This run uses the IHP SG13G2 PDK with a modified .lib file. The gates' delay, capacitance and power values were changed, so the results differ from those of the original IHP SG13G2. The other PDK files (.lef, .gds, wire RC) are unchanged.

<file path="src/rtl/kronos_wb_sched_pkg.sv">
// kronos_wb_sched_pkg: shared types for the write-back scheduler (package kronos_types)
package kronos_types;
  localparam int NUM_REGS = 32;
  typedef struct packed {
    logic [4:0]  sel;
    logic [31:0] data;
  } wb_req_t;
endpackage

</file>
<file path="src/rtl/kronos_wb_sched_if.sv">
// kronos_wb_sched_if: claim/check, write-back handshakes and regfile write port; KRONOS_WB_BYPASS_EN adds fwd_*
interface kronos_wb_sched_if;
  logic        claim_vld;
  logic [4:0]  claim_rd;
  logic        claim_rdy;
  logic [4:0]  chk_rs1;
  logic        chk_rs1_en;
  logic [4:0]  chk_rs2;
  logic        chk_rs2_en;
  logic        hazard;
  logic        wb0_vld;
  logic        wb0_rdy;
  logic [4:0]  wb0_sel;
  logic [31:0] wb0_data;
  logic        wb1_vld;
  logic        wb1_rdy;
  logic [4:0]  wb1_sel;
  logic [31:0] wb1_data;
  logic        regwr_en;
  logic [4:0]  regwr_sel;
  logic [31:0] regwr_data;
`ifdef KRONOS_WB_BYPASS_EN
  logic        fwd_rs1_vld;
  logic        fwd_rs2_vld;
  logic [31:0] fwd_data;
  modport master (
    output claim_vld, claim_rd, chk_rs1, chk_rs1_en, chk_rs2, chk_rs2_en,
    output wb0_vld, wb0_sel, wb0_data, wb1_vld, wb1_sel, wb1_data,
    input  claim_rdy, hazard, wb0_rdy, wb1_rdy, regwr_en, regwr_sel, regwr_data,
    input  fwd_rs1_vld, fwd_rs2_vld, fwd_data
  );
  modport slave (
    input  claim_vld, claim_rd, chk_rs1, chk_rs1_en, chk_rs2, chk_rs2_en,
    input  wb0_vld, wb0_sel, wb0_data, wb1_vld, wb1_sel, wb1_data,
    output claim_rdy, hazard, wb0_rdy, wb1_rdy, regwr_en, regwr_sel, regwr_data,
    output fwd_rs1_vld, fwd_rs2_vld, fwd_data
  );
`else
  modport master (
    output claim_vld, claim_rd, chk_rs1, chk_rs1_en, chk_rs2, chk_rs2_en,
    output wb0_vld, wb0_sel, wb0_data, wb1_vld, wb1_sel, wb1_data,
    input  claim_rdy, hazard, wb0_rdy, wb1_rdy, regwr_en, regwr_sel, regwr_data
  );
  modport slave (
    input  claim_vld, claim_rd, chk_rs1, chk_rs1_en, chk_rs2, chk_rs2_en,
    input  wb0_vld, wb0_sel, wb0_data, wb1_vld, wb1_sel, wb1_data,
    output claim_rdy, hazard, wb0_rdy, wb1_rdy, regwr_en, regwr_sel, regwr_data
  );
`endif
endinterface

</file>
<file path="src/rtl/kronos_wb_sched_arb.sv">
// kronos_wb_arb: two-way arbiter, wb1 preferred, wb0 forced through after STARVE_LIMIT wb1 wins
module kronos_wb_arb #(
  parameter int STARVE_LIMIT = 4
) (
  input  logic clk,
  input  logic rst,
  input  logic vld0,
  input  logic vld1,
  output logic gnt0,
  output logic gnt1
);
  localparam int W = $clog2(STARVE_LIMIT + 1);
  localparam logic [W-1:0] LIM = W'(STARVE_LIMIT);
  logic [W-1:0] starve;
  always_comb begin
    gnt0 = vld0 & (~vld1 | (starve == LIM));
    gnt1 = vld1 & ~gnt0;
  end
  always_ff @(posedge clk or posedge rst) begin
    if (rst) starve <= '0;
    else if (!vld0 || gnt0) starve <= '0;
    else if (gnt1 && starve != LIM) starve <= starve + 1'b1;
  end
endmodule

</file>
<file path="src/rtl/kronos_wb_sched.sv">
// kronos_wb_sched: regfile write-port scheduler with destination scoreboard and RAW hazard detect
// KRONOS_WB_BYPASS_EN: forward the registered write to ID and suppress the matching hazard
module kronos_wb_sched
  import kronos_types::*;
#(
  parameter int STARVE_LIMIT = 4
) (
  input logic clk,
  input logic rst,
  kronos_wb_sched_if.slave bus
);
  logic                gnt0, gnt1, claim_fire;
  logic [NUM_REGS-1:0] busy, busy_n;
  wb_req_t             req0, req1, win;
  logic                en;
  logic [4:0]          sel;
  logic [31:0]         data;
  kronos_wb_arb #(.STARVE_LIMIT(STARVE_LIMIT)) u_arb (
    .clk(clk), .rst(rst), .vld0(bus.wb0_vld), .vld1(bus.wb1_vld), .gnt0(gnt0), .gnt1(gnt1)
  );
  assign req0 = '{sel: bus.wb0_sel, data: bus.wb0_data};
  assign req1 = '{sel: bus.wb1_sel, data: bus.wb1_data};
  assign win = gnt1 ? req1 : req0;
  assign bus.wb0_rdy = gnt0;
  assign bus.wb1_rdy = gnt1;
  assign bus.claim_rdy = ~busy[bus.claim_rd] | (bus.claim_rd == 5'd0);
  assign claim_fire = bus.claim_vld & bus.claim_rdy & (bus.claim_rd != 5'd0);
  // clear applied before set so a same-edge reclaim keeps the register busy
  always_comb begin
    busy_n = busy;
    if (en) busy_n[sel] = 1'b0;
    if (claim_fire) busy_n[bus.claim_rd] = 1'b1;
    busy_n[0] = 1'b0;
  end
  always_ff @(posedge clk or posedge rst) begin
    if (rst) begin
      busy <= '0;
      en   <= 1'b0;
      sel  <= '0;
      data <= '0;
    end else begin
      busy <= busy_n;
      en   <= (gnt0 | gnt1) & (win.sel != 5'd0);
      if ((gnt0 | gnt1) && win.sel != 5'd0) begin
        sel  <= win.sel;
        data <= win.data;
      end
    end
  end
  assign bus.regwr_en   = en;
  assign bus.regwr_sel  = sel;
  assign bus.regwr_data = data;
`ifdef KRONOS_WB_BYPASS_EN
  logic fwd1, fwd2;
  assign fwd1 = en & bus.chk_rs1_en & (sel == bus.chk_rs1) & (bus.chk_rs1 != 5'd0);
  assign fwd2 = en & bus.chk_rs2_en & (sel == bus.chk_rs2) & (bus.chk_rs2 != 5'd0);
  assign bus.fwd_rs1_vld = fwd1;
  assign bus.fwd_rs2_vld = fwd2;
  assign bus.fwd_data    = data;
  assign bus.hazard = (bus.chk_rs1_en & busy[bus.chk_rs1] & ~fwd1) |
                      (bus.chk_rs2_en & busy[bus.chk_rs2] & ~fwd2);
`else
  assign bus.hazard = (bus.chk_rs1_en & busy[bus.chk_rs1]) |
                      (bus.chk_rs2_en & busy[bus.chk_rs2]);
`endif
endmodule
</file>
<file path="src/flat_wrapper.sv">
// flat-port wrapper written by rule: the top's interface ports become plain ports
module kronos_wb_sched_flat import kronos_types::*;
#(
  parameter int STARVE_LIMIT = 4
)
  (clk, rst, bus_claim_vld, bus_claim_rd, bus_chk_rs1, bus_chk_rs1_en, bus_chk_rs2, bus_chk_rs2_en, bus_wb0_vld, bus_wb0_sel, bus_wb0_data, bus_wb1_vld, bus_wb1_sel, bus_wb1_data, bus_claim_rdy, bus_hazard, bus_wb0_rdy, bus_wb1_rdy, bus_regwr_en, bus_regwr_sel, bus_regwr_data);
  kronos_wb_sched_if bus_i ();
  input logic clk;
  input logic rst;
  input wire logic [$bits(bus_i.claim_vld)-1:0] bus_claim_vld;
  input wire logic [$bits(bus_i.claim_rd)-1:0] bus_claim_rd;
  input wire logic [$bits(bus_i.chk_rs1)-1:0] bus_chk_rs1;
  input wire logic [$bits(bus_i.chk_rs1_en)-1:0] bus_chk_rs1_en;
  input wire logic [$bits(bus_i.chk_rs2)-1:0] bus_chk_rs2;
  input wire logic [$bits(bus_i.chk_rs2_en)-1:0] bus_chk_rs2_en;
  input wire logic [$bits(bus_i.wb0_vld)-1:0] bus_wb0_vld;
  input wire logic [$bits(bus_i.wb0_sel)-1:0] bus_wb0_sel;
  input wire logic [$bits(bus_i.wb0_data)-1:0] bus_wb0_data;
  input wire logic [$bits(bus_i.wb1_vld)-1:0] bus_wb1_vld;
  input wire logic [$bits(bus_i.wb1_sel)-1:0] bus_wb1_sel;
  input wire logic [$bits(bus_i.wb1_data)-1:0] bus_wb1_data;
  output wire logic [$bits(bus_i.claim_rdy)-1:0] bus_claim_rdy;
  output wire logic [$bits(bus_i.hazard)-1:0] bus_hazard;
  output wire logic [$bits(bus_i.wb0_rdy)-1:0] bus_wb0_rdy;
  output wire logic [$bits(bus_i.wb1_rdy)-1:0] bus_wb1_rdy;
  output wire logic [$bits(bus_i.regwr_en)-1:0] bus_regwr_en;
  output wire logic [$bits(bus_i.regwr_sel)-1:0] bus_regwr_sel;
  output wire logic [$bits(bus_i.regwr_data)-1:0] bus_regwr_data;
  assign bus_i.claim_vld = bus_claim_vld;
  assign bus_i.claim_rd = bus_claim_rd;
  assign bus_i.chk_rs1 = bus_chk_rs1;
  assign bus_i.chk_rs1_en = bus_chk_rs1_en;
  assign bus_i.chk_rs2 = bus_chk_rs2;
  assign bus_i.chk_rs2_en = bus_chk_rs2_en;
  assign bus_i.wb0_vld = bus_wb0_vld;
  assign bus_i.wb0_sel = bus_wb0_sel;
  assign bus_i.wb0_data = bus_wb0_data;
  assign bus_i.wb1_vld = bus_wb1_vld;
  assign bus_i.wb1_sel = bus_wb1_sel;
  assign bus_i.wb1_data = bus_wb1_data;
  assign bus_claim_rdy = bus_i.claim_rdy;
  assign bus_hazard = bus_i.hazard;
  assign bus_wb0_rdy = bus_i.wb0_rdy;
  assign bus_wb1_rdy = bus_i.wb1_rdy;
  assign bus_regwr_en = bus_i.regwr_en;
  assign bus_regwr_sel = bus_i.regwr_sel;
  assign bus_regwr_data = bus_i.regwr_data;
  kronos_wb_sched #(.STARVE_LIMIT(STARVE_LIMIT)) u_core (.clk(clk), .rst(rst), .bus(bus_i));
endmodule
</file>
<file path="config.mk">
export PLATFORM = ihp-sg13g2
export DESIGN_NAME = kronos_wb_sched_flat
export DESIGN_NICKNAME = d
export VERILOG_FILES = /design/src/rtl/kronos_wb_sched_pkg.sv /design/src/rtl/kronos_wb_sched_if.sv /design/src/rtl/kronos_wb_sched_arb.sv /design/src/rtl/kronos_wb_sched.sv /design/src/flat_wrapper.sv
export SDC_FILE = /design/constraint.sdc
export NUM_CORES = 1
export LEC_CHECK = 0
export BUFFER_PORTS_ARGS = -buffer_cell sg13g2_buf_2
export CAP_MARGIN = 0
export CELL_PAD_IN_SITES_DETAIL_PLACEMENT = 1
export CELL_PAD_IN_SITES_GLOBAL_PLACEMENT = 1
export CORE_MARGIN = 30
export CORE_UTILIZATION = 30
export DETAILED_ROUTE_END_ITERATION = 8
export LIB_FILES = /design/modified/sg13g2_stdcell_typ_1p20V_25C.lib
export MAX_ROUTING_LAYER = Metal4
export PLACE_DENSITY = 0.62
export SYNTH_ARGS = -nofsm -noshare
export SYNTH_HDL_FRONTEND = slang
export SYNTH_HIERARCHICAL = 1
export SYNTH_SLANG_ARGS = --single-unit
export TNS_END_PERCENT = 100
</file>
<file path="constraint.sdc">
create_clock -name clk -period 3.2 [get_ports clk]
set_input_delay 0.48 -clock clk [delete_from_list [all_inputs] [get_ports clk]]
set_output_delay 0.48 -clock clk [all_outputs]
set_load 0.1 [all_outputs]
</file>
<file path="ihp-sg13g2_excerpts/config.mk">
# From ihp-sg13g2/config.mk (excerpt)
# The design's config.mk overrides what is set with ?=.
export DONT_USE_CELLS += \
sg13g2_lgcp_1 \
sg13g2_sighold \
sg13g2_slgcp_1 \
sg13g2_dfrbp_2
export MIN_ROUTING_LAYER    ?= Metal2
export MAX_ROUTING_LAYER    ?= Metal5
</file>
<file path="ihp-sg13g2_excerpts/tech.lef">
# From ihp-sg13g2/lef/sg13g2_tech.lef (excerpt)
LAYER Metal2
  TYPE ROUTING ;
  DIRECTION VERTICAL ;
  PITCH 0.48 ;
  WIDTH 0.20 ;
END Metal2
LAYER Metal3
  TYPE ROUTING ;
  DIRECTION HORIZONTAL ;
  PITCH 0.42 ;
  WIDTH 0.20 ;
END Metal3
LAYER Metal4
  TYPE ROUTING ;
  DIRECTION VERTICAL ;
  PITCH 0.48 ;
  WIDTH 0.20 ;
END Metal4
LAYER Metal5
  TYPE ROUTING ;
  DIRECTION HORIZONTAL ;
  PITCH 0.42 ;
  WIDTH 0.20 ;
END Metal5
# From ihp-sg13g2/lef/sg13g2_stdcell.lef (excerpt)
SITE CoreSite
  CLASS CORE ;
  SIZE 0.48 BY 3.78 ;
END CoreSite
</file>
<file path="ihp-sg13g2_excerpts/setRC.tcl">
# From ihp-sg13g2/setRC.tcl (excerpt)
# Resistance in kohm and capacitance in pF, per um of wire. Final timing uses extracted values instead.
set_layer_rc -layer Metal2 -resistance 2.53519E-03 -capacitance 1.69121E-04
set_layer_rc -layer Metal3 -resistance 1.54329E-03 -capacitance 1.82832E-04
set_layer_rc -layer Metal4 -resistance 6.31424E-04 -capacitance 1.66454E-04
set_layer_rc -layer Metal5 -resistance 6.84051E-04 -capacitance 8.57431E-05
set_wire_rc -signal -resistance 2.07259E-03 -capacitance 1.73072E-04
set_wire_rc -clock -resistance 2.48603E-03 -capacitance 1.44812E-04
</file>
<file path="ihp-sg13g2_excerpts/modified/cells.lib">
/* Modified .lib (not the original IHP SG13G2 values) */
/* Excerpt of the modified library that the flow read. Cells: for some kinds of gate, the type with
   the most instances after synthesis (run 1). It also covers part of the worst setup path after
   layout (run 1). Delay tables are given for some arcs of that path, cut to the rows and columns
   near its slews and loads. Where several tables fit an arc's edges, the slowest sets its delay;
   tables that set no delay on this path are left out. The other tables are samples, cut to their
   first index points. Everything else is left out. */
/* /design/modified/sg13g2_stdcell_typ_1p20V_25C.lib (modified) */
library (sg13g2_stdcell_typ_1p20V_25C) {
  delay_model : table_lookup;
  capacitive_load_unit (1,pf);
  leakage_power_unit : "1pW";
  time_unit : "1ns";
  voltage_unit : "1V";
  nom_voltage : 1.2;
  power_lut_template (POWER_7x7ds1) {
    variable_1 : input_transition_time;
    variable_2 : total_output_net_capacitance;
  }
  lu_table_template (TIMING_DELAY_7x7ds1) {
    variable_1 : input_net_transition;
    variable_2 : total_output_net_capacitance;
  }
  power_lut_template (passive_POWER_7x1ds1) {
    variable_1 : input_transition_time;
  }
  cell (sg13g2_a21oi_1) {
    area : 9.072;
    cell_leakage_power : 58.3833;
    pin (Y) {
      direction : "output";
      function : "!((A1*A2)+B1)";
      timing () {
        related_pin : "B1";
        timing_sense : negative_unate;
        timing_type : combinational;
        when : "(A1 * !A2)";
        cell_rise (TIMING_DELAY_7x7ds1) {
          index_1 ("0.0966, 0.174");
          index_2 ("0.001, 0.0234, 0.039");
          values ( \
            "0.0979197, 0.291973, 0.416405", \
            "0.120646, 0.338011, 0.46374" \
          );
        }
      }
      internal_power () {
        related_pin : "B1";
        rise_power (POWER_7x7ds1) {
          index_1 ("0.0186, 0.0966");
          index_2 ("0.001, 0.0234, 0.039");
          values ( \
            "0.00229297, 0.00275047, 0.00270826", \
            "0.00223219, 0.00249601, 0.00254512" \
          );
        }
      }
    }
    pin (A1) {
      direction : "input";
      capacitance : 0.00304406;
      rise_capacitance : 0.00301578;
      fall_capacitance : 0.00307234;
    }
    pin (A2) {
      direction : "input";
      capacitance : 0.00307998;
      rise_capacitance : 0.00312678;
      fall_capacitance : 0.00303319;
    }
    pin (B1) {
      direction : "input";
      capacitance : 0.00290707;
      rise_capacitance : 0.00297829;
      fall_capacitance : 0.00283587;
    }
  }
  cell (sg13g2_and2_1) {
    area : 9.072;
    cell_leakage_power : 82.566;
    pin (X) {
      direction : "output";
      function : "(A*B)";
      timing () {
        related_pin : "A";
        timing_sense : positive_unate;
        timing_type : combinational;
        cell_rise (TIMING_DELAY_7x7ds1) {
          index_1 ("0.0186, 0.0966");
          index_2 ("0.001, 0.0234");
          values ( \
            "0.0596677, 0.121574", \
            "0.0886385, 0.151421" \
          );
        }
      }
    }
    pin (A) {
      direction : "input";
      capacitance : 0.00259341;
      rise_capacitance : 0.00259526;
      fall_capacitance : 0.00259155;
    }
    pin (B) {
      direction : "input";
      capacitance : 0.00258684;
      rise_capacitance : 0.00264129;
      fall_capacitance : 0.00253239;
    }
  }
  cell (sg13g2_buf_1) {
    area : 7.2576;
    cell_leakage_power : 79.4282;
    pin (X) {
      direction : "output";
      function : "A";
      timing () {
        related_pin : "A";
        timing_sense : positive_unate;
        timing_type : combinational;
        cell_rise (TIMING_DELAY_7x7ds1) {
          index_1 ("0.0966, 0.174, 0.3294");
          index_2 ("0.039, 0.0648, 0.108");
          values ( \
            "0.32403, 0.444679, 0.64684", \
            "0.360096, 0.480949, 0.682839", \
            "0.413592, 0.533899, 0.735553" \
          );
        }
      }
    }
    pin (A) {
      direction : "input";
      capacitance : 0.00271607;
      rise_capacitance : 0.00275128;
      fall_capacitance : 0.00268086;
    }
  }
  cell (sg13g2_buf_2) {
    area : 9.072;
    pin (X) {
      direction : "output";
      function : "A";
      timing () {
        related_pin : "A";
        timing_sense : positive_unate;
        timing_type : combinational;
        cell_rise (TIMING_DELAY_7x7ds1) {
          index_1 ("0.0186, 0.0966, 0.174, 0.3294");
          index_2 ("0.001, 0.0468, 0.078, 0.1296");
          values ( \
            "0.0941947, 0.212019, 0.285545, 0.406422", \
            "0.157094, 0.276735, 0.350179, 0.470973", \
            "0.197791, 0.319921, 0.393478, 0.514421", \
            "0.256691, 0.385925, 0.458284, 0.578523" \
          );
        }
      }
    }
    pin (A) {
      direction : "input";
      capacitance : 0.00314311;
      rise_capacitance : 0.0031956;
      fall_capacitance : 0.00309062;
    }
  }
  cell (sg13g2_dfrbpq_1) {
    area : 48.9888;
    cell_leakage_power : 255.258;
    pin (Q) {
      direction : "output";
      function : "IQ";
      timing () {
        related_pin : "CLK";
        timing_sense : non_unate;
        timing_type : rising_edge;
        cell_rise (TIMING_DELAY_7x7ds1) {
          index_1 ("0.0186, 0.0966, 0.174");
          index_2 ("0.001, 0.0234");
          values ( \
            "0.157875, 0.223772", \
            "0.195822, 0.262299", \
            "0.221748, 0.288102" \
          );
        }
      }
    }
    pin (CLK) {
      direction : "input";
      capacitance : 0.00274198;
      rise_capacitance : 0.00293966;
      fall_capacitance : 0.00251136;
      internal_power () {
        rise_power (passive_POWER_7x1ds1) {
          index_1 ("0.0186, 0.0966, 0.174");
          values ( \
            "0.0114887, 0.0110869, 0.0111144" \
          );
        }
      }
    }
    pin (D) {
      direction : "input";
      capacitance : 0.00140542;
      rise_capacitance : 0.00139543;
      fall_capacitance : 0.00141542;
    }
    pin (RESET_B) {
      direction : "input";
      capacitance : 0.00503579;
      rise_capacitance : 0.00504562;
      fall_capacitance : 0.0050276;
    }
    ff (IQ,IQN) {
      clear : "RESET_B'";
      clocked_on : "CLK";
      next_state : "D";
    }
  }
  cell (sg13g2_inv_1) {
    area : 5.4432;
    cell_leakage_power : 27.0914;
    pin (Y) {
      direction : "output";
      function : "!(A)";
      timing () {
        related_pin : "A";
        timing_sense : negative_unate;
        timing_type : combinational;
        cell_rise (TIMING_DELAY_7x7ds1) {
          index_1 ("0.0186, 0.0966, 0.174");
          index_2 ("0.001, 0.0234");
          values ( \
            "0.0294075, 0.121403", \
            "0.0569618, 0.182152", \
            "0.0707268, 0.230273" \
          );
        }
      }
    }
    pin (A) {
      direction : "input";
      capacitance : 0.00372769;
      rise_capacitance : 0.00379496;
      fall_capacitance : 0.00366042;
    }
  }
  cell (sg13g2_mux4_1) {
    area : 38.1024;
    cell_leakage_power : 288.285;
    pin (X) {
      direction : "output";
      function : "(A0*(!S0*!S1))+(A1*(S0*!S1))+(A2*(!S0*S1))+(A3*(S0*S1))";
      timing () {
        related_pin : "S1";
        timing_sense : negative_unate;
        timing_type : combinational;
        when : "(A0 * !A2 * !S0)";
        cell_fall (TIMING_DELAY_7x7ds1) {
          index_1 ("0.174, 0.3294");
          index_2 ("0.001, 0.0234, 0.039");
          values ( \
            "0.173282, 0.25642, 0.297954", \
            "0.205103, 0.288027, 0.329326" \
          );
        }
      }
      internal_power () {
        related_pin : "S1";
        rise_power (POWER_7x7ds1) {
          index_1 ("0.0186, 0.0966");
          index_2 ("0.001, 0.0234");
          values ( \
            "0.00624663, 0.00649796", \
            "0.00649309, 0.00679751" \
          );
        }
      }
    }
    pin (A0) {
      direction : "input";
      capacitance : 0.00350582;
      rise_capacitance : 0.00356061;
      fall_capacitance : 0.00345104;
    }
    pin (A1) {
      direction : "input";
      capacitance : 0.00347727;
      rise_capacitance : 0.00352869;
      fall_capacitance : 0.00342586;
    }
    pin (A2) {
      direction : "input";
      capacitance : 0.00350412;
      rise_capacitance : 0.00355673;
      fall_capacitance : 0.00345152;
    }
    pin (A3) {
      direction : "input";
      capacitance : 0.00358194;
      rise_capacitance : 0.00363307;
      fall_capacitance : 0.0035308;
    }
    pin (S0) {
      direction : "input";
      capacitance : 0.0103935;
      rise_capacitance : 0.0123866;
      fall_capacitance : 0.00840029;
    }
    pin (S1) {
      direction : "input";
      capacitance : 0.00632274;
      rise_capacitance : 0.00639236;
      fall_capacitance : 0.00625313;
    }
  }
  cell (sg13g2_nand2_1) {
    area : 7.2576;
    cell_leakage_power : 38.1854;
    pin (Y) {
      direction : "output";
      function : "!(A*B)";
    }
    pin (A) {
      direction : "input";
      capacitance : 0.00268391;
      rise_capacitance : 0.00272271;
      fall_capacitance : 0.00264512;
    }
    pin (B) {
      direction : "input";
      capacitance : 0.00276965;
      rise_capacitance : 0.00287931;
      fall_capacitance : 0.00265999;
    }
  }
  cell (sg13g2_nand3_1) {
    area : 9.072;
    pin (Y) {
      direction : "output";
      function : "!(A*B*C)";
      timing () {
        related_pin : "B";
        timing_sense : negative_unate;
        timing_type : combinational;
        cell_fall (TIMING_DELAY_7x7ds1) {
          index_1 ("0.0966, 0.174");
          index_2 ("0.001, 0.0234, 0.039");
          values ( \
            "0.111021, 0.312291, 0.443149", \
            "0.135012, 0.356455, 0.489598" \
          );
        }
      }
    }
    pin (A) {
      direction : "input";
      capacitance : 0.00267819;
      rise_capacitance : 0.00271164;
      fall_capacitance : 0.00264473;
    }
    pin (B) {
      direction : "input";
      capacitance : 0.00279883;
      rise_capacitance : 0.00289687;
      fall_capacitance : 0.00270079;
    }
    pin (C) {
      direction : "input";
      capacitance : 0.00277063;
      rise_capacitance : 0.00288323;
      fall_capacitance : 0.00265802;
    }
  }
  cell (sg13g2_nor2b_1) {
    area : 9.072;
    cell_leakage_power : 106.812;
    pin (Y) {
      direction : "output";
      function : "!(A+!B_N)";
      timing () {
        related_pin : "A";
        timing_sense : negative_unate;
        timing_type : combinational;
        cell_rise (TIMING_DELAY_7x7ds1) {
          index_1 ("0.0186, 0.0966");
          index_2 ("0.001, 0.0234, 0.039");
          values ( \
            "0.0459186, 0.218514, 0.335733", \
            "0.0757303, 0.264368, 0.381736" \
          );
        }
      }
    }
    pin (A) {
      direction : "input";
      capacitance : 0.00309889;
      rise_capacitance : 0.00317722;
      fall_capacitance : 0.00302055;
    }
    pin (B_N) {
      direction : "input";
      capacitance : 0.00240189;
      rise_capacitance : 0.0024339;
      fall_capacitance : 0.00236988;
    }
  }
  cell (sg13g2_o21ai_1) {
    area : 9.072;
    cell_leakage_power : 75.984;
    pin (Y) {
      direction : "output";
      function : "!((A1+A2)*B1)";
      timing () {
        related_pin : "A1";
        timing_sense : negative_unate;
        timing_type : combinational;
        cell_rise (TIMING_DELAY_7x7ds1) {
          index_1 ("0.0186, 0.0966, 0.174");
          index_2 ("0.001, 0.0234");
          values ( \
            "0.0942465, 0.315314", \
            "0.134441, 0.361005", \
            "0.160576, 0.400109" \
          );
        }
      }
    }
    pin (A1) {
      direction : "input";
      capacitance : 0.00424815;
      rise_capacitance : 0.00436487;
      fall_capacitance : 0.00413144;
    }
    pin (A2) {
      direction : "input";
      capacitance : 0.00420916;
      rise_capacitance : 0.0044447;
      fall_capacitance : 0.00397361;
    }
    pin (B1) {
      direction : "input";
      capacitance : 0.00404413;
      rise_capacitance : 0.00415752;
      fall_capacitance : 0.00393075;
    }
  }
  cell (sg13g2_or2_1) {
    area : 9.072;
    cell_leakage_power : 72.3838;
    pin (X) {
      direction : "output";
      function : "(A+B)";
      timing () {
        related_pin : "A";
        timing_sense : positive_unate;
        timing_type : combinational;
        cell_rise (TIMING_DELAY_7x7ds1) {
          index_1 ("0.0186, 0.0966, 0.174");
          index_2 ("0.001, 0.0234, 0.039");
          values ( \
            "0.064258, 0.139469, 0.188982", \
            "0.106625, 0.182432, 0.232006", \
            "0.133947, 0.210745, 0.260272" \
          );
        }
      }
    }
    pin (A) {
      direction : "input";
      capacitance : 0.00241938;
      rise_capacitance : 0.00241011;
      fall_capacitance : 0.00242863;
    }
    pin (B) {
      direction : "input";
      capacitance : 0.00225118;
      rise_capacitance : 0.00230198;
      fall_capacitance : 0.00220036;
    }
  }
  cell (sg13g2_xnor2_1) {
    area : 14.5152;
    cell_leakage_power : 134.389;
    pin (Y) {
      direction : "output";
      function : "!(A^B)";
      timing () {
        related_pin : "A";
        timing_sense : non_unate;
        timing_type : combinational;
        cell_rise (TIMING_DELAY_7x7ds1) {
          index_1 ("0.0186, 0.0966");
          index_2 ("0.001, 0.0234");
          values ( \
            "0.0924734, 0.316906", \
            "0.139294, 0.371591" \
          );
        }
      }
    }
    pin (A) {
      direction : "input";
      capacitance : 0.00697102;
      rise_capacitance : 0.00701218;
      fall_capacitance : 0.00692986;
    }
    pin (B) {
      direction : "input";
      capacitance : 0.0063095;
      rise_capacitance : 0.00633592;
      fall_capacitance : 0.00628309;
    }
  }
}
</file>
# results with the modified .lib
[Word-level counts from Yosys, hierarchy flattened]
Index checks and enable logic that the tools add are counted.
W data, S select, Z words.
Operators by class
  add/sub/neg operators: 1
  multiply operators: 0
  div/mod/pow operators: 0
  $lt $le $gt $ge: 6
  equal/unequal tests: 2
  shift-type cells: 0
  muxes and demuxes: 15
  bitwise operators: 17
  reductions and logical operators: 10
Operators with widths (number)
  $mux W32: 2
  $mux W37: 1
  $and A32 B32 Y32: 1
  $not A32 Y32: 1
  $or A32 B32 Y32: 1
  $lt A5 B6 Y1 const B: 4
  $bmux W1 S5: 3
  $demux W1 S5: 2
  $ge A5 B1 Y1 const B: 2
  $reduce_bool A5 Y1: 2
  $and A1 B1 Y1: 7
  $mux W3: 2
  $logic_not A5 Y1: 1
  $mux W1: 5
  $logic_and A1 B1 Y1: 4
  $or A1 B1 Y1: 4
  $add A3 B1 Y3 const B: 1
  $eq A3 B3 Y1 const B: 1
  $ne A3 B3 Y1 const B: 1
  $not A1 Y1: 3
  $reduce_bool A2 Y1: 1
  $logic_not A1 Y1: 1
  $logic_or A1 B1 Y1: 1
Storage, ports and cells
  bits in registers: 72
  bits in latches: 0
  memory bits (writable): 0
  memory bits (read-only): 0
  input bits: 96
  output and inout bits: 42
  word-level logic and storage cells: 56
  memories: 0

[Logic depth before layout (Yosys ltp)]
Gate-level depths: netlist (run 1).
  depth after elaboration: 9
  gate-level depth with buffers: 10
  depth with buffers taken out: 7

[By module]
Netlist (run 1), hierarchy kept.
Modules (own cells, without submodules)
  kronos_wb_sched: times used 1, cells each 441, area each 7482.4 um^2, seq. area each 3380.2 um^2
  kronos_wb_arb: times used 1, cells each 19, area each 293.9 um^2, seq. area each 147.0 um^2

[Least setup slack after synthesis (run 1)]
No wires, ideal clock.
  path type: input-to-output
  from: input bus_chk_rs2[1]
  to: output bus_hazard
  arrival: 2.739 ns
  data required time: 2.720 ns
  path slack: -0.019 ns
  stages on the path: 6
  buffers on the path: 1
  cells stage by stage: buf_1 -> mux2_1 -> a221oi_1 -> nor3_1 -> o21ai_1 -> nand4_1
Between the ends
  word-level cells in the longest chain between the ends: 4
Ends and longest elaborated chain
  from (decl): line flat_wrapper.sv:14  | input wire logic [$bits(bus_i.chk_rs2)-1:0] bus_chk_rs2;
  $bmux W1 S5: line kronos_wb_sched.sv:64  | (bus.chk_rs2_en & busy[bus.chk_rs2]);
  $mux W1 (not written as such): line kronos_wb_sched.sv:64
  $and A1 B1 Y1: line kronos_wb_sched.sv:64
  $or A1 B1 Y1: line kronos_wb_sched.sv:63  | assign bus.hazard = (bus.chk_rs1_en & busy[bus.chk_rs1]) |
  to (decl): line flat_wrapper.sv:23  | output wire logic [$bits(bus_i.hazard)-1:0] bus_hazard;
No other way between the ends. The select of a mux whose other input is x is not followed.

[Final worst setup path (run 1)]
  from: input bus_claim_rd[0]
  to: output bus_claim_rdy
Between the ends
  word-level cells in the longest chain between the ends: 4
  elaborated cells on any way between the ends: 5
  those cells by class: mux: 2; bitwise: 2; reduce/logical: 1
Ends and longest elaborated chain
  from (decl): line flat_wrapper.sv:11  | input wire logic [$bits(bus_i.claim_rd)-1:0] bus_claim_rd;
  $bmux W1 S5: line kronos_wb_sched.sv:26  | assign bus.claim_rdy = ~busy[bus.claim_rd] | (bus.claim_rd == 5'd0);
  $mux W1 (not written as such): line kronos_wb_sched.sv:26
  $not A1 Y1: line kronos_wb_sched.sv:26
  $or A1 B1 Y1 *: line kronos_wb_sched.sv:26
  to (decl): line flat_wrapper.sv:22  | output wire logic [$bits(bus_i.claim_rdy)-1:0] bus_claim_rdy;
Every way passes the cells marked *; elsewhere a longest branch is shown, timed or not. The select of a mux whose other input is x is not followed.

[Cells and area after synthesis (run 1), for the excerpt's cell types]
Cells by type
  a21oi_1: number 76, area 689.5 um^2
  dfrbpq_1: number 72, area 3527.2 um^2
  o21ai_1: number 69, area 626.0 um^2
  nor2b_1: number 45, area 408.2 um^2
  nand2_1: number 31, area 225.0 um^2
  buf_1: number 25, area 181.4 um^2
  mux4_1: number 23, area 876.4 um^2
  nand3_1: number 7, area 63.5 um^2
  inv_1: number 7, area 38.1 um^2
  buf_2: number 6, area 54.4 um^2
  and2_1: number 4, area 36.3 um^2
  or2_1: number 3, area 27.2 um^2
  xnor2_1: number 2, area 29.0 um^2
  other types (20): number 90, area 994.1 um^2
  total: number 460, area 7776.4 um^2

[Worst setup path after layout (run 1), arc by arc]
With extracted wires. A load is pins plus wire; the timer also models wire resistance, so a delay can differ from the table's value at that load.
Launch
  path type: input-to-output
  arrival at the input port: 0.4800 ns
Arc by arc
  buf_2: timing arc A to X, edge in and out rise to rise, input wire delay 0.0001 ns, input transition 0.0001 ns, fanout 8, output load 0.0553 pF, arc delay 0.2157 ns, output arrival 0.6958 ns
  buf_1: timing arc A to X, edge in and out rise to rise, input wire delay 0.0014 ns, input transition 0.1999 ns, fanout 5, output load 0.0434 pF, arc delay 0.3893 ns, output arrival 1.0865 ns
  mux4_1: timing arc S1 to X, edge in and out rise to fall, input wire delay 0.0010 ns, input transition 0.3063 ns, fanout 1, output load 0.0055 pF, arc delay 0.2170 ns, output arrival 1.3044 ns
  a22oi_1: timing arc A2 to Y, edge in and out fall to rise, input wire delay 0.0001 ns, input transition 0.0538 ns, fanout 1, output load 0.0072 pF, arc delay 0.1529 ns, output arrival 1.4573 ns
  nand3_1: timing arc B to Y, edge in and out rise to fall, input wire delay 0.0001 ns, input transition 0.1537 ns, fanout 2, output load 0.0109 pF, arc delay 0.2238 ns, output arrival 1.6812 ns
  a21oi_1: timing arc B1 to Y, edge in and out fall to rise, input wire delay 0.0001 ns, input transition 0.1726 ns, fanout 1, output load 0.0045 pF, arc delay 0.1538 ns, output arrival 1.8352 ns
  buf_2: timing arc A to X, edge in and out rise to rise, input wire delay 0.0000 ns, input transition 0.1190 ns, fanout 1, output load 0.1067 pF, arc delay 0.4278 ns, output arrival 2.2629 ns
At the end point
  arrival: 2.2659 ns
  data required time: 2.7200 ns
  path slack: 0.4541 ns

# results with the modified .lib
==> metrics.md, run 1 <==
| Metric | Value |
|---|---|
| Status | finished with violations |
| Failing checks | fanout limit |
| Dpl cell area | 8914 um2 |
| CTS Root Cell | buf_8 |
| Routed WL | 22180 um |
| Clock Latency Late Sink | 0.59 ns |
| H-tree Lvls | 4 |
| CTS tree | done |
| Layout Skew | 0.008653 ns |
| Final HPWL from detailed placement | 18470 um |
| Share of layout cells above drive strength 1 | 25.60% |
| Largest net degree at the start of global routing | 17 |
| Top_reg_cell synth | dfrbpq_1 |
| Synth Instances | 460 |
| Final min period | 2.746 ns |
| Setup CP Type | in2out |
| RSZ-0062 raised after global routing | no |
| HP Class | in2reg |
| Postcts setup bufs | 0 |
| Post-Syn Nets | 556 |
| Slew headroom | 71.44% |
| Register area share after synthesis | 45.36% |
| Area of the multi-input gates | 3739 um2 |
| Global-route wire length before repair | 32930 um |
| Max-Cap Viols | 0 |
| Vias per std cell | 6.294 |
| Post-synth top area share | 45.36% |
| Post-CTS resize count | 0 |
| Die W | 221 um |
| Crit Path Max Fanout | 8 |
| Die Y | 221 um |
| Power Density | 387.2 nW/um2 |
| First DRT Iteration DRCs | 175 |
| Area grow syn2layout | 25.01% |
| Peak supply drop | 5526 uV |
| RD Place Congestion | 0.7602 |
| YS warnings | 5 |
| Final hold violation count | 0 |
| Cell mode on critical path | buf_2 |
| TNS Setup | 0 ns |
| Global route overflow | 0 |
| Worst Tran Pin Value | 0.7162 ns |
| Max Clock Freq | 364.2 MHz |
| Final Slew Violations | 0 |
| Final Cell Area | 9722 um2 |
| Avg Inst Size Synth | 16.91 um2 |
| Routed WL per cell | 35.26 um |
| # IOs | 138 |
| Count leader, synth | a21oi_1 |
| Initial Utilization | 30.55% |
| CP required | 2.72 ns |
| Worst-path clk slew | 0.06 ns |
| Drt drc | 0 |
| Fillers | 1806 |
| Critical Path Start Type | primary input |
| Drt pass-1 iters | 4 |
| Leakage Power | 776.4 nW |
| Most common library cells after synthesis | a21oi_1, dfrbpq_1, o21ai_1 |
| CP max stage cell | buf_2 |
| Total clock sinks | 72 |
| Netlist cell types | 33 |
| Max-fanout violation count | 1 |
| IO buf count | 137 |
| Die ar. | 48840 um2 |
| Fin crit share | 85.81% |
| Critical Path End Type | output pin |
| Total CTS buffers | 17 |
| Vias in the first global route | 4476 |
| Sequential standard cell area | 3527 um2 |
| Row count | 42 |
| Global Route Usage Sum | 8.522% |
| Post-synth top area cell | dfrbpq_1 |
| Initial antenna violation count | 0 |
| Crit path cell chain | buf_2 -> buf_1 -> mux4_1 -> a22oi_1 -> nand3_1 -> a21oi_1 -> buf_2 |
| Core area | 25450 um2 |
| Number of synthesized register bits | 72 |
| Worst Path Arrival | 2.27 ns |
| # Taps | 0 |
| Max incr delay on CP | 0.43 ns |
| # setup viols final | 0 |
| CTS max path bufs | 2 |
| Synth area leaders | dfrbpq_1, mux4_1, a21oi_1 |
| ANT nets after route | 0 |
| Total number of vias | 3959 |
| CTS Hold Buffers Added | 0 |
| Cell Area, Synth | 7777 um2 |
| Fin util | 38.20% |
| Nets | 719 |
| N_diodes | 0 |
## registers in the layout (all words and copies together), names as in the netlist
name and count:
u_core/bus.regwr_data 32, u_core/bus.regwr_en 1, u_core/bus.regwr_sel 5, u_core/u_arb/starve 3, u_core/busy 31
## cell families (layout without fill, tap and decap cells)
logic type	after synthesis	after routing	synth area share [%]
and+or+nand+nor	155	155	16.94
muxes	30	30	12.93
buffers and inverters	50	219	6.556
AOI/OAI and AO/OA	151	151	17.85
DFF	72	72	45.36
xor gates and xnor gates	2	2	0.3733
## layout make-up
cell class	count	share of cell area [%]
Timing Repair Buffer	184	16.29
Multi-Input combinational cell	338	38.47
Sequential cell	72	36.28
Clock buffer	25	8.305
Inverter	10	0.6532
## worst max-delay path, delay by kind of cell
family,cells,cell delay (ns)
simple gates,1,0.22
buf+inv,3,1.04
compound gates,2,0.30
mux,1,0.22
## report_power, final
group	total [mW]	switching (mW)	internal, mW
clock	1.13	0.339	0.790
combinational	0.847	0.536	0.310
sequential	1.79	0.203	1.58
## final timing paths
path	slack (ns)	end	start	cells past startpoint
min reg2reg	0.36	u_core/bus.regwr_data[6]	u_core/bus.regwr_data[6]	2
max reg2reg	0.63	u_core/bus.regwr_data[18]	u_core/u_arb/starve[1]	8
min in group asynchronous	0.24	u_core/u_arb/starve[1]	rst	2
max	0.45	bus_claim_rdy	bus_claim_rd[0]	7
max in group asynchronous	1.86	u_core/busy[15]	rst	4
min	0.20	u_core/bus.regwr_data[12]	bus_wb1_data[12]	3
## cells in the final DEF (no fill, tap or decap), types with 2 or more instances in the layout
master      n
a221oi_1    2
or2_1       3
nor2b_1    45
inv_1       7
buf_2     137
dfrbpq_1   72
nand3b_1    2
buf_1      55
a21oi_1    76
nor2_1     43
nand3_1     7
nand2_1    31
buf_16     16
and2_1      4
nand2b_1    5
inv_2       2
mux4_1     23
o21ai_1    69
a22oi_1     4
or4_1       2
xnor2_1     2
nor3_1      7
mux2_1      6
## per-layer routing
| layer | wire, um | part of all wire (%) | vias up | global-route usage, % |
|---|---|---|---|---|
| Metal1 | - | - | 2032 | - |
| Metal2 | 10790 | 49 | 1892 | 13.62 |
| Metal3 | 11110 | 50 | 35 | 10.98 |
| Metal4 | 273 | 1.2 | 0 | 0.3043 |
| Metal5 | 0 | 0 | - | - |
## stage by stage
stage | power (mW) | instances | hold WS [ns] | setup slack, ns
finish | 3.764 | 629 | 0.2050 | 0.4541
detailed placement | 2.655 | 604 | 0.3391 | 0.4513
global placement | 2.631 | 604 | 0.3227 | 0.4942
CTS | 3.786 | 629 | 0.1656 | 0.4742
floorplan | 2.422 | 460 | 0.3097 | 0.02583
global route | 3.913 | 629 | 0.1733 | 0.2583
(Power assumes the default switching activity.)
==> run 2, diff against run 1 <==
Settings changed: BUFFER_PORTS_ARGS -buffer_cell sg13g2_buf_2 to -buffer_cell sg13g2_buf_1, CTS_BUF_LIST set to sg13g2_buf_4, TNS_END_PERCENT 100 to 1.
# results with the modified .lib
==> metrics.md, run 2 (synthesis results as in run 1) <==
| Metric | Value |
|---|---|
| Die ar. | 48840 um2 |
| Total CTS buffers | 17 |
| Die Y | 221 um |
| H-tree Lvls | 4 |
| Power, Total | 3.043 mW |
| CTS max path bufs | 2 |
| Final hold violation count | 0 |
| Hold slack | 0.2337 ns |
| Final HPWL from detailed placement | 18160 um |
| Share of layout cells above drive strength 1 | 5.024% |
| R2r startpoint | u_core/u_arb/starve[1] |
| Power Density | 335.2 nW/um2 |
| Vias in the first global route | 4354 |
| Status | finished with violations |
| # setup viols final | 0 |
| Worst Path Arrival | 2.36 ns |
| Final min period | 2.841 ns |
| CTS tree | done |
| Max Clock Freq | 352.0 MHz |
| RD Place Congestion | 0.7589 |
| Critical Path Start Type | primary input |
| Core area | 25450 um2 |
| Reg2reg setup slack | 0.78 ns |
| Clock Latency Late Sink | 0.55 ns |
| Peak supply drop | 4572 uV |
| Global route overflow | 0 |
| Drt pass-1 iters | 4 |
| Crit path cell chain | buf_1 -> buf_2 -> mux4_1 -> mux2_2 -> a21oi_1 -> buf_8 |
| Vias per std cell | 6.279 |
| Slew headroom | 68.50% |
| Dpl cell area | 8787 um2 |
| Layout Skew | 0.006875 ns |
| Area grow syn2layout | 16.73% |
| Fin crit share | 88.79% |
| Max-fanout violation count | 1 |
| Final Slew Violations | 0 |
| N_diodes | 0 |
| Hold Crit Depth | 3 |
| Total number of vias | 4000 |
| Total clock sinks | 72 |
| Postcts setup bufs | 0 |
| Initial antenna violation count | 0 |
| Worst Tran Pin Value | 0.7899 ns |
| HP Class | in2reg |
| Fillers | 1881 |
| Crit Path Max Fanout | 8 |
| Global Route Usage Sum | 8.160% |
| Max-Cap Viols | 0 |
| Global-route wire length before repair | 32080 um |
| Hold path start | bus_wb1_data[0] |
| FF-to-FF End | u_core/bus.regwr_data[14] |
| Routed WL per cell | 33.92 um |
| Worst-path clk slew | 0.08 ns |
| Failing checks | fanout limit |
| Die W | 221 um |
| Largest net degree at the start of global routing | 17 |
| Row count | 42 |
| CP required | 2.72 ns |
| Nets | 727 |
| IO buf count | 137 |
| Drt drc | 0 |
| Most frequent cells in the layout | buf_1, a21oi_1, dfrbpq_1 |
| Leakage Power | 787.5 nW |
| # IOs | 138 |
| ANT nets after route | 0 |
| Critical Path End Type | output pin |
| Max incr delay on CP | 0.48 ns |
| Largest register FFs | 32 |
| CTS Hold Buffers Added | 0 |
| TNS Setup | 0 ns |
| Most common cell after layout, fill and taps aside | buf_1 |
| Post-CTS resize count | 0 |
| First DRT Iteration DRCs | 157 |
| CTS Root Cell | buf_4 |
| RSZ-0062 raised after global routing | no |
| Initial Utilization | 30.55% |
| CP max stage cell | buf_1 |
| Routed WL | 21610 um |
| Hold Path Sink | u_core/bus.regwr_data[0] |
| Setup CP Type | in2out |
| # Taps | 0 |
| Final Cell Area | 9077 um2 |
| R2R depth | 10 |
-- run 2: layout make-up --
type | instances | area, um2 | area share [%]
flip-flops and latches | 72 | 3527 | 38.86
repair buffers | 192 | 1457 | 16.05
inverters | 10 | 63.50 | 0.6996
clock inverters | 8 | 43.55 | 0.4797
multi-input cells | 338 | 3739 | 41.20
clock buffers | 17 | 246.8 | 2.718
-- run 2: routing by layer --
metal | routed length, um | GRT usage, % | part of all wire [%] | up-vias
Metal1 | - | - | - | 2050
Metal2 | 9900 | 13.25 | 46 | 1864
Metal3 | 10950 | 10.59 | 51 | 86
Metal4 | 756 | 0 | 3.5 | 0
Metal5 | 0 | - | 0 | -
-- run 2: stage by stage --
step | setup WS [ns] | instances | util [%]
3_5_place_dp | 0.2712 | 612 | 34.52
6_report | 0.3589 | 637 | 35.66
5_1_grt | 0.2743 | 637 | 35.66
3_3_place_gp | 0.3512 | 612 | 34.52
2_1_floorplan | 0.02583 | 460 | -
4_1_cts | 0.3448 | 637 | 35.66
-- run 2: worst max-delay path, delay by kind of cell --
kind | cells | cell delay, ns
compound gates | 1 | 0.18
buf+inv | 3 | 1.24
mux | 2 | 0.46
-- run 2: worst max-delay path by stage --
stage / cells after the start / slack, ns / endpoint / start
global route: 6 / 0.27 / bus_claim_rdy / bus_claim_rd[1]
detailed placement: 9 / 0.27 / u_core/busy[18] / bus_claim_rd[1]
global placement: 9 / 0.35 / u_core/busy[25] / bus_claim_rd[1]
floorplan: 6 / 0.03 / bus_hazard / bus_chk_rs2[2]
CTS: 6 / 0.34 / bus_claim_rdy / bus_claim_rd[1]
finish: 6 / 0.36 / bus_claim_rdy / bus_claim_rd[1]
-- run 2: power breakdown --
group | internal, mW | switching, mW
logic | 0.299 | 0.537
registers | 1.58 | 0.208
clock network | 0.201 | 0.218
==> run 3, diff against run 2 <==
Settings changed: ABC_AREA set to 1, GPL_TIMING_DRIVEN set to 0, PLACE_DENSITY 0.62 to 0.63.
# results with the modified .lib
==> metrics.md, run 3 <==
| Metric | Value |
|---|---|
| Worst Setup EP | bus_claim_rdy |
| Post-synth top area cell | dfrbpq_1 |
| ANT nets after route | 0 |
| Crit Path Max Fanout | 8 |
| Core area | 27780 um2 |
| Most common cell after layout, fill and taps aside | buf_1 |
| Power, Total | 3.040 mW |
| Row count | 44 |
| R2R depth | 16 |
| Post-CTS resize count | 6 |
| CTS max path bufs | 2 |
| # Taps | 0 |
| Global Route Usage Sum | 9.613% |
| Worst Slack Setup Final | 0.1931 ns |
| Power Density | 303.2 nW/um2 |
| H-tree Lvls | 4 |
| Drt drc | 0 |
| Vias per std cell | 6.017 |
| Initial Utilization | 30.36% |
| Largest net degree at the start of global routing | 17 |
| Top_reg_cell synth | dfrbpq_1 |
| Drt pass-1 iters | 4 |
| Slew headroom | 68.74% |
| Final Slew Violations | 0 |
| CP required | 2.72 ns |
| HP Class | in2reg |
| Total CTS buffers | 17 |
| Worst Tran Pin Value | 0.7837 ns |
| CTS tree | done |
| Synth Instances | 633 |
| Avg Inst Size Synth | 13.32 um2 |
| Number of synthesized register bits | 72 |
| Fillers | 2138 |
| Final hold violation count | 0 |
| Reg2reg setup slack | 0.26 ns |
| CTS Root Cell | buf_4 |
| Die W | 227.7 um |
| Global-route wire length before repair | 40020 um |
| Pre-CTS WS | -0.4425 ns |
| Peak supply drop | 3754 uV |
| Synth area leaders | dfrbpq_1, nand2_1, nand3_1 |
| Setup CP Type | in2out |
| Largest register FFs | 32 |
| Postcts setup bufs | 0 |
| # setup viols final | 0 |
| Layout Skew | 0.009586 ns |
| Metal2 Usage GRT | 17.25% |
| Max Clock Freq | 332.6 MHz |
| Die ar. | 51830 um2 |
| Area grow syn2layout | 18.87% |
| Metal3 usage | 10.93% |
| Sequential standard cell area | 3527 um2 |
| Total clock sinks | 72 |
| Worst-path clk slew | 0.08 ns |
| Clock Latency Late Sink | 0.56 ns |
| Total number of vias | 5012 |
| YS warnings | 5 |
| Final min period | 3.007 ns |
| RD Place Congestion | 0.7386 |
| Dpl cell area | 9703 um2 |
| Final HPWL from detailed placement | 22960 um |
| Routed WL | 26890 um |
| RSZ-0062 raised after global routing | yes |
| Share of layout cells above drive strength 1 | 7.683% |
| N_diodes | 0 |
| First DRT Iteration DRCs | 254 |
| Count leader, synth | nand2_1 |
| FF-to-FF End | u_core/bus.regwr_data[29] |
| Leakage Power | 837.2 nW |
| Max-Cap Viols | 0 |
| Global route overflow | 0 |
| Nets | 923 |
| Initial antenna violation count | 0 |
| Metal4 Use GR | 0.2877% |
| Worst Path Arrival | 2.53 ns |
| CTS Hold Buffers Added | 0 |
| Grt peak-use layer | Metal2 |
| Post-synth top area share | 41.82% |
| Max-fanout violation count | 1 |
| Worst Setup SP | bus_claim_rd[0] |
| Vias in the first global route | 5430 |
| Critical Path End Type | output pin |
| Final Cell Area | 10020 um2 |
| Failing checks | fanout limit |
| Non-Filler Instances | 833 |
| Cell Area, Synth | 8433 um2 |
| Critical Path Start Type | primary input |
| Fin crit share | 93.96% |
| Most common library cells after synthesis | nand2_1, nand3_1, o21ai_1 |
| IO buf count | 131 |
| Fin util | 36.08% |
| Area of the multi-input gates | 4088 um2 |
| R2r startpoint | u_core/u_arb/starve[0] |
| # IOs | 138 |
| Register area share after synthesis | 41.82% |
| Most frequent cells in the layout | buf_1, nand2_1, nand3_1 |
| Status | finished with violations |
| Placed Cells incl. Taps | 808 |
| Routed WL per cell | 32.28 um |
| Hold slack | 0.2602 ns |
| Netlist cell types | 26 |
| Die Y | 227.7 um |
| TNS Setup | 0 ns |
| Post-Syn Nets | 729 |
run 3: cell types whose count changed after synthesis, moves of 7 or more:
cell and delta:
a21oi_1 -27, and2_1 +12, nor2_2 +9, nor2_1 -23, nand2_1 +112, inv_1 +33
mux4_1 -23, o21ai_1 +7, nand3_1 +90
run 3: how the worst min path moves through the flow:
stage,from,to,slack [ns],cells after the start
floorplan,u_core/busy[23],u_core/busy[23],0.32,2
global placement,u_core/bus.regwr_data[25],u_core/bus.regwr_data[25],0.33,2
detailed placement,u_core/bus.regwr_data[9],u_core/bus.regwr_data[9],0.33,2
CTS,bus_wb1_data[25],u_core/bus.regwr_data[25],0.23,3
global route,bus_wb1_data[28],u_core/bus.regwr_data[28],0.20,3
finish,bus_wb1_data[27],u_core/bus.regwr_data[27],0.26,3
run 3: area by class of cell:
type	count	area share [%]
clock buffers	17	2.462
repair buffers	175	12.94
inverters	42	2.389
flip-flops and latches	72	35.19
clock inverters	8	0.4344
plain buffers	44	5.810
multi-input cells	475	40.78
run 3: report_power, final:
part / total (mW) / internal (mW) / switching, mW
logic: 0.872 / 0.273 / 0.599
registers: 1.74 / 1.57 / 0.169
clock network: 0.427 / 0.201 / 0.224
total: 3.04 / 2.05 / 0.993
run 3: kinds of logic (layout without fill, tap and decap cells):
logic type             count (synthesis)  in the layout  synth area share (%)
AOI/OAI and AO/OA                    126            126                 13.60
buffers and inverters                 86            286                 9.746
DFF                                   72             72                 41.82
muxes                                  2              2                0.4303
and+or+nand+nor                      347            347                 34.40
run 3: metal layers:
metal	part of all wire [%]	wire [um]	up-vias
Metal5	0	0	-
Metal4	4.2	1117	0
Metal3	45	11970	117
Metal2	51	13800	2357
Metal1	-	-	2538
run 3: worst max-delay path, stage by stage:
cell     delay, ns
buf_8         0.12
nor2_2        0.21
buf_8         0.23
buf_1         0.37
and2_1        0.16
nor2_2        0.04
nand2_1       0.07
nand2_1       0.10
nand2_2       0.08
nor2_2        0.09
and2_1        0.08
buf_1         0.49
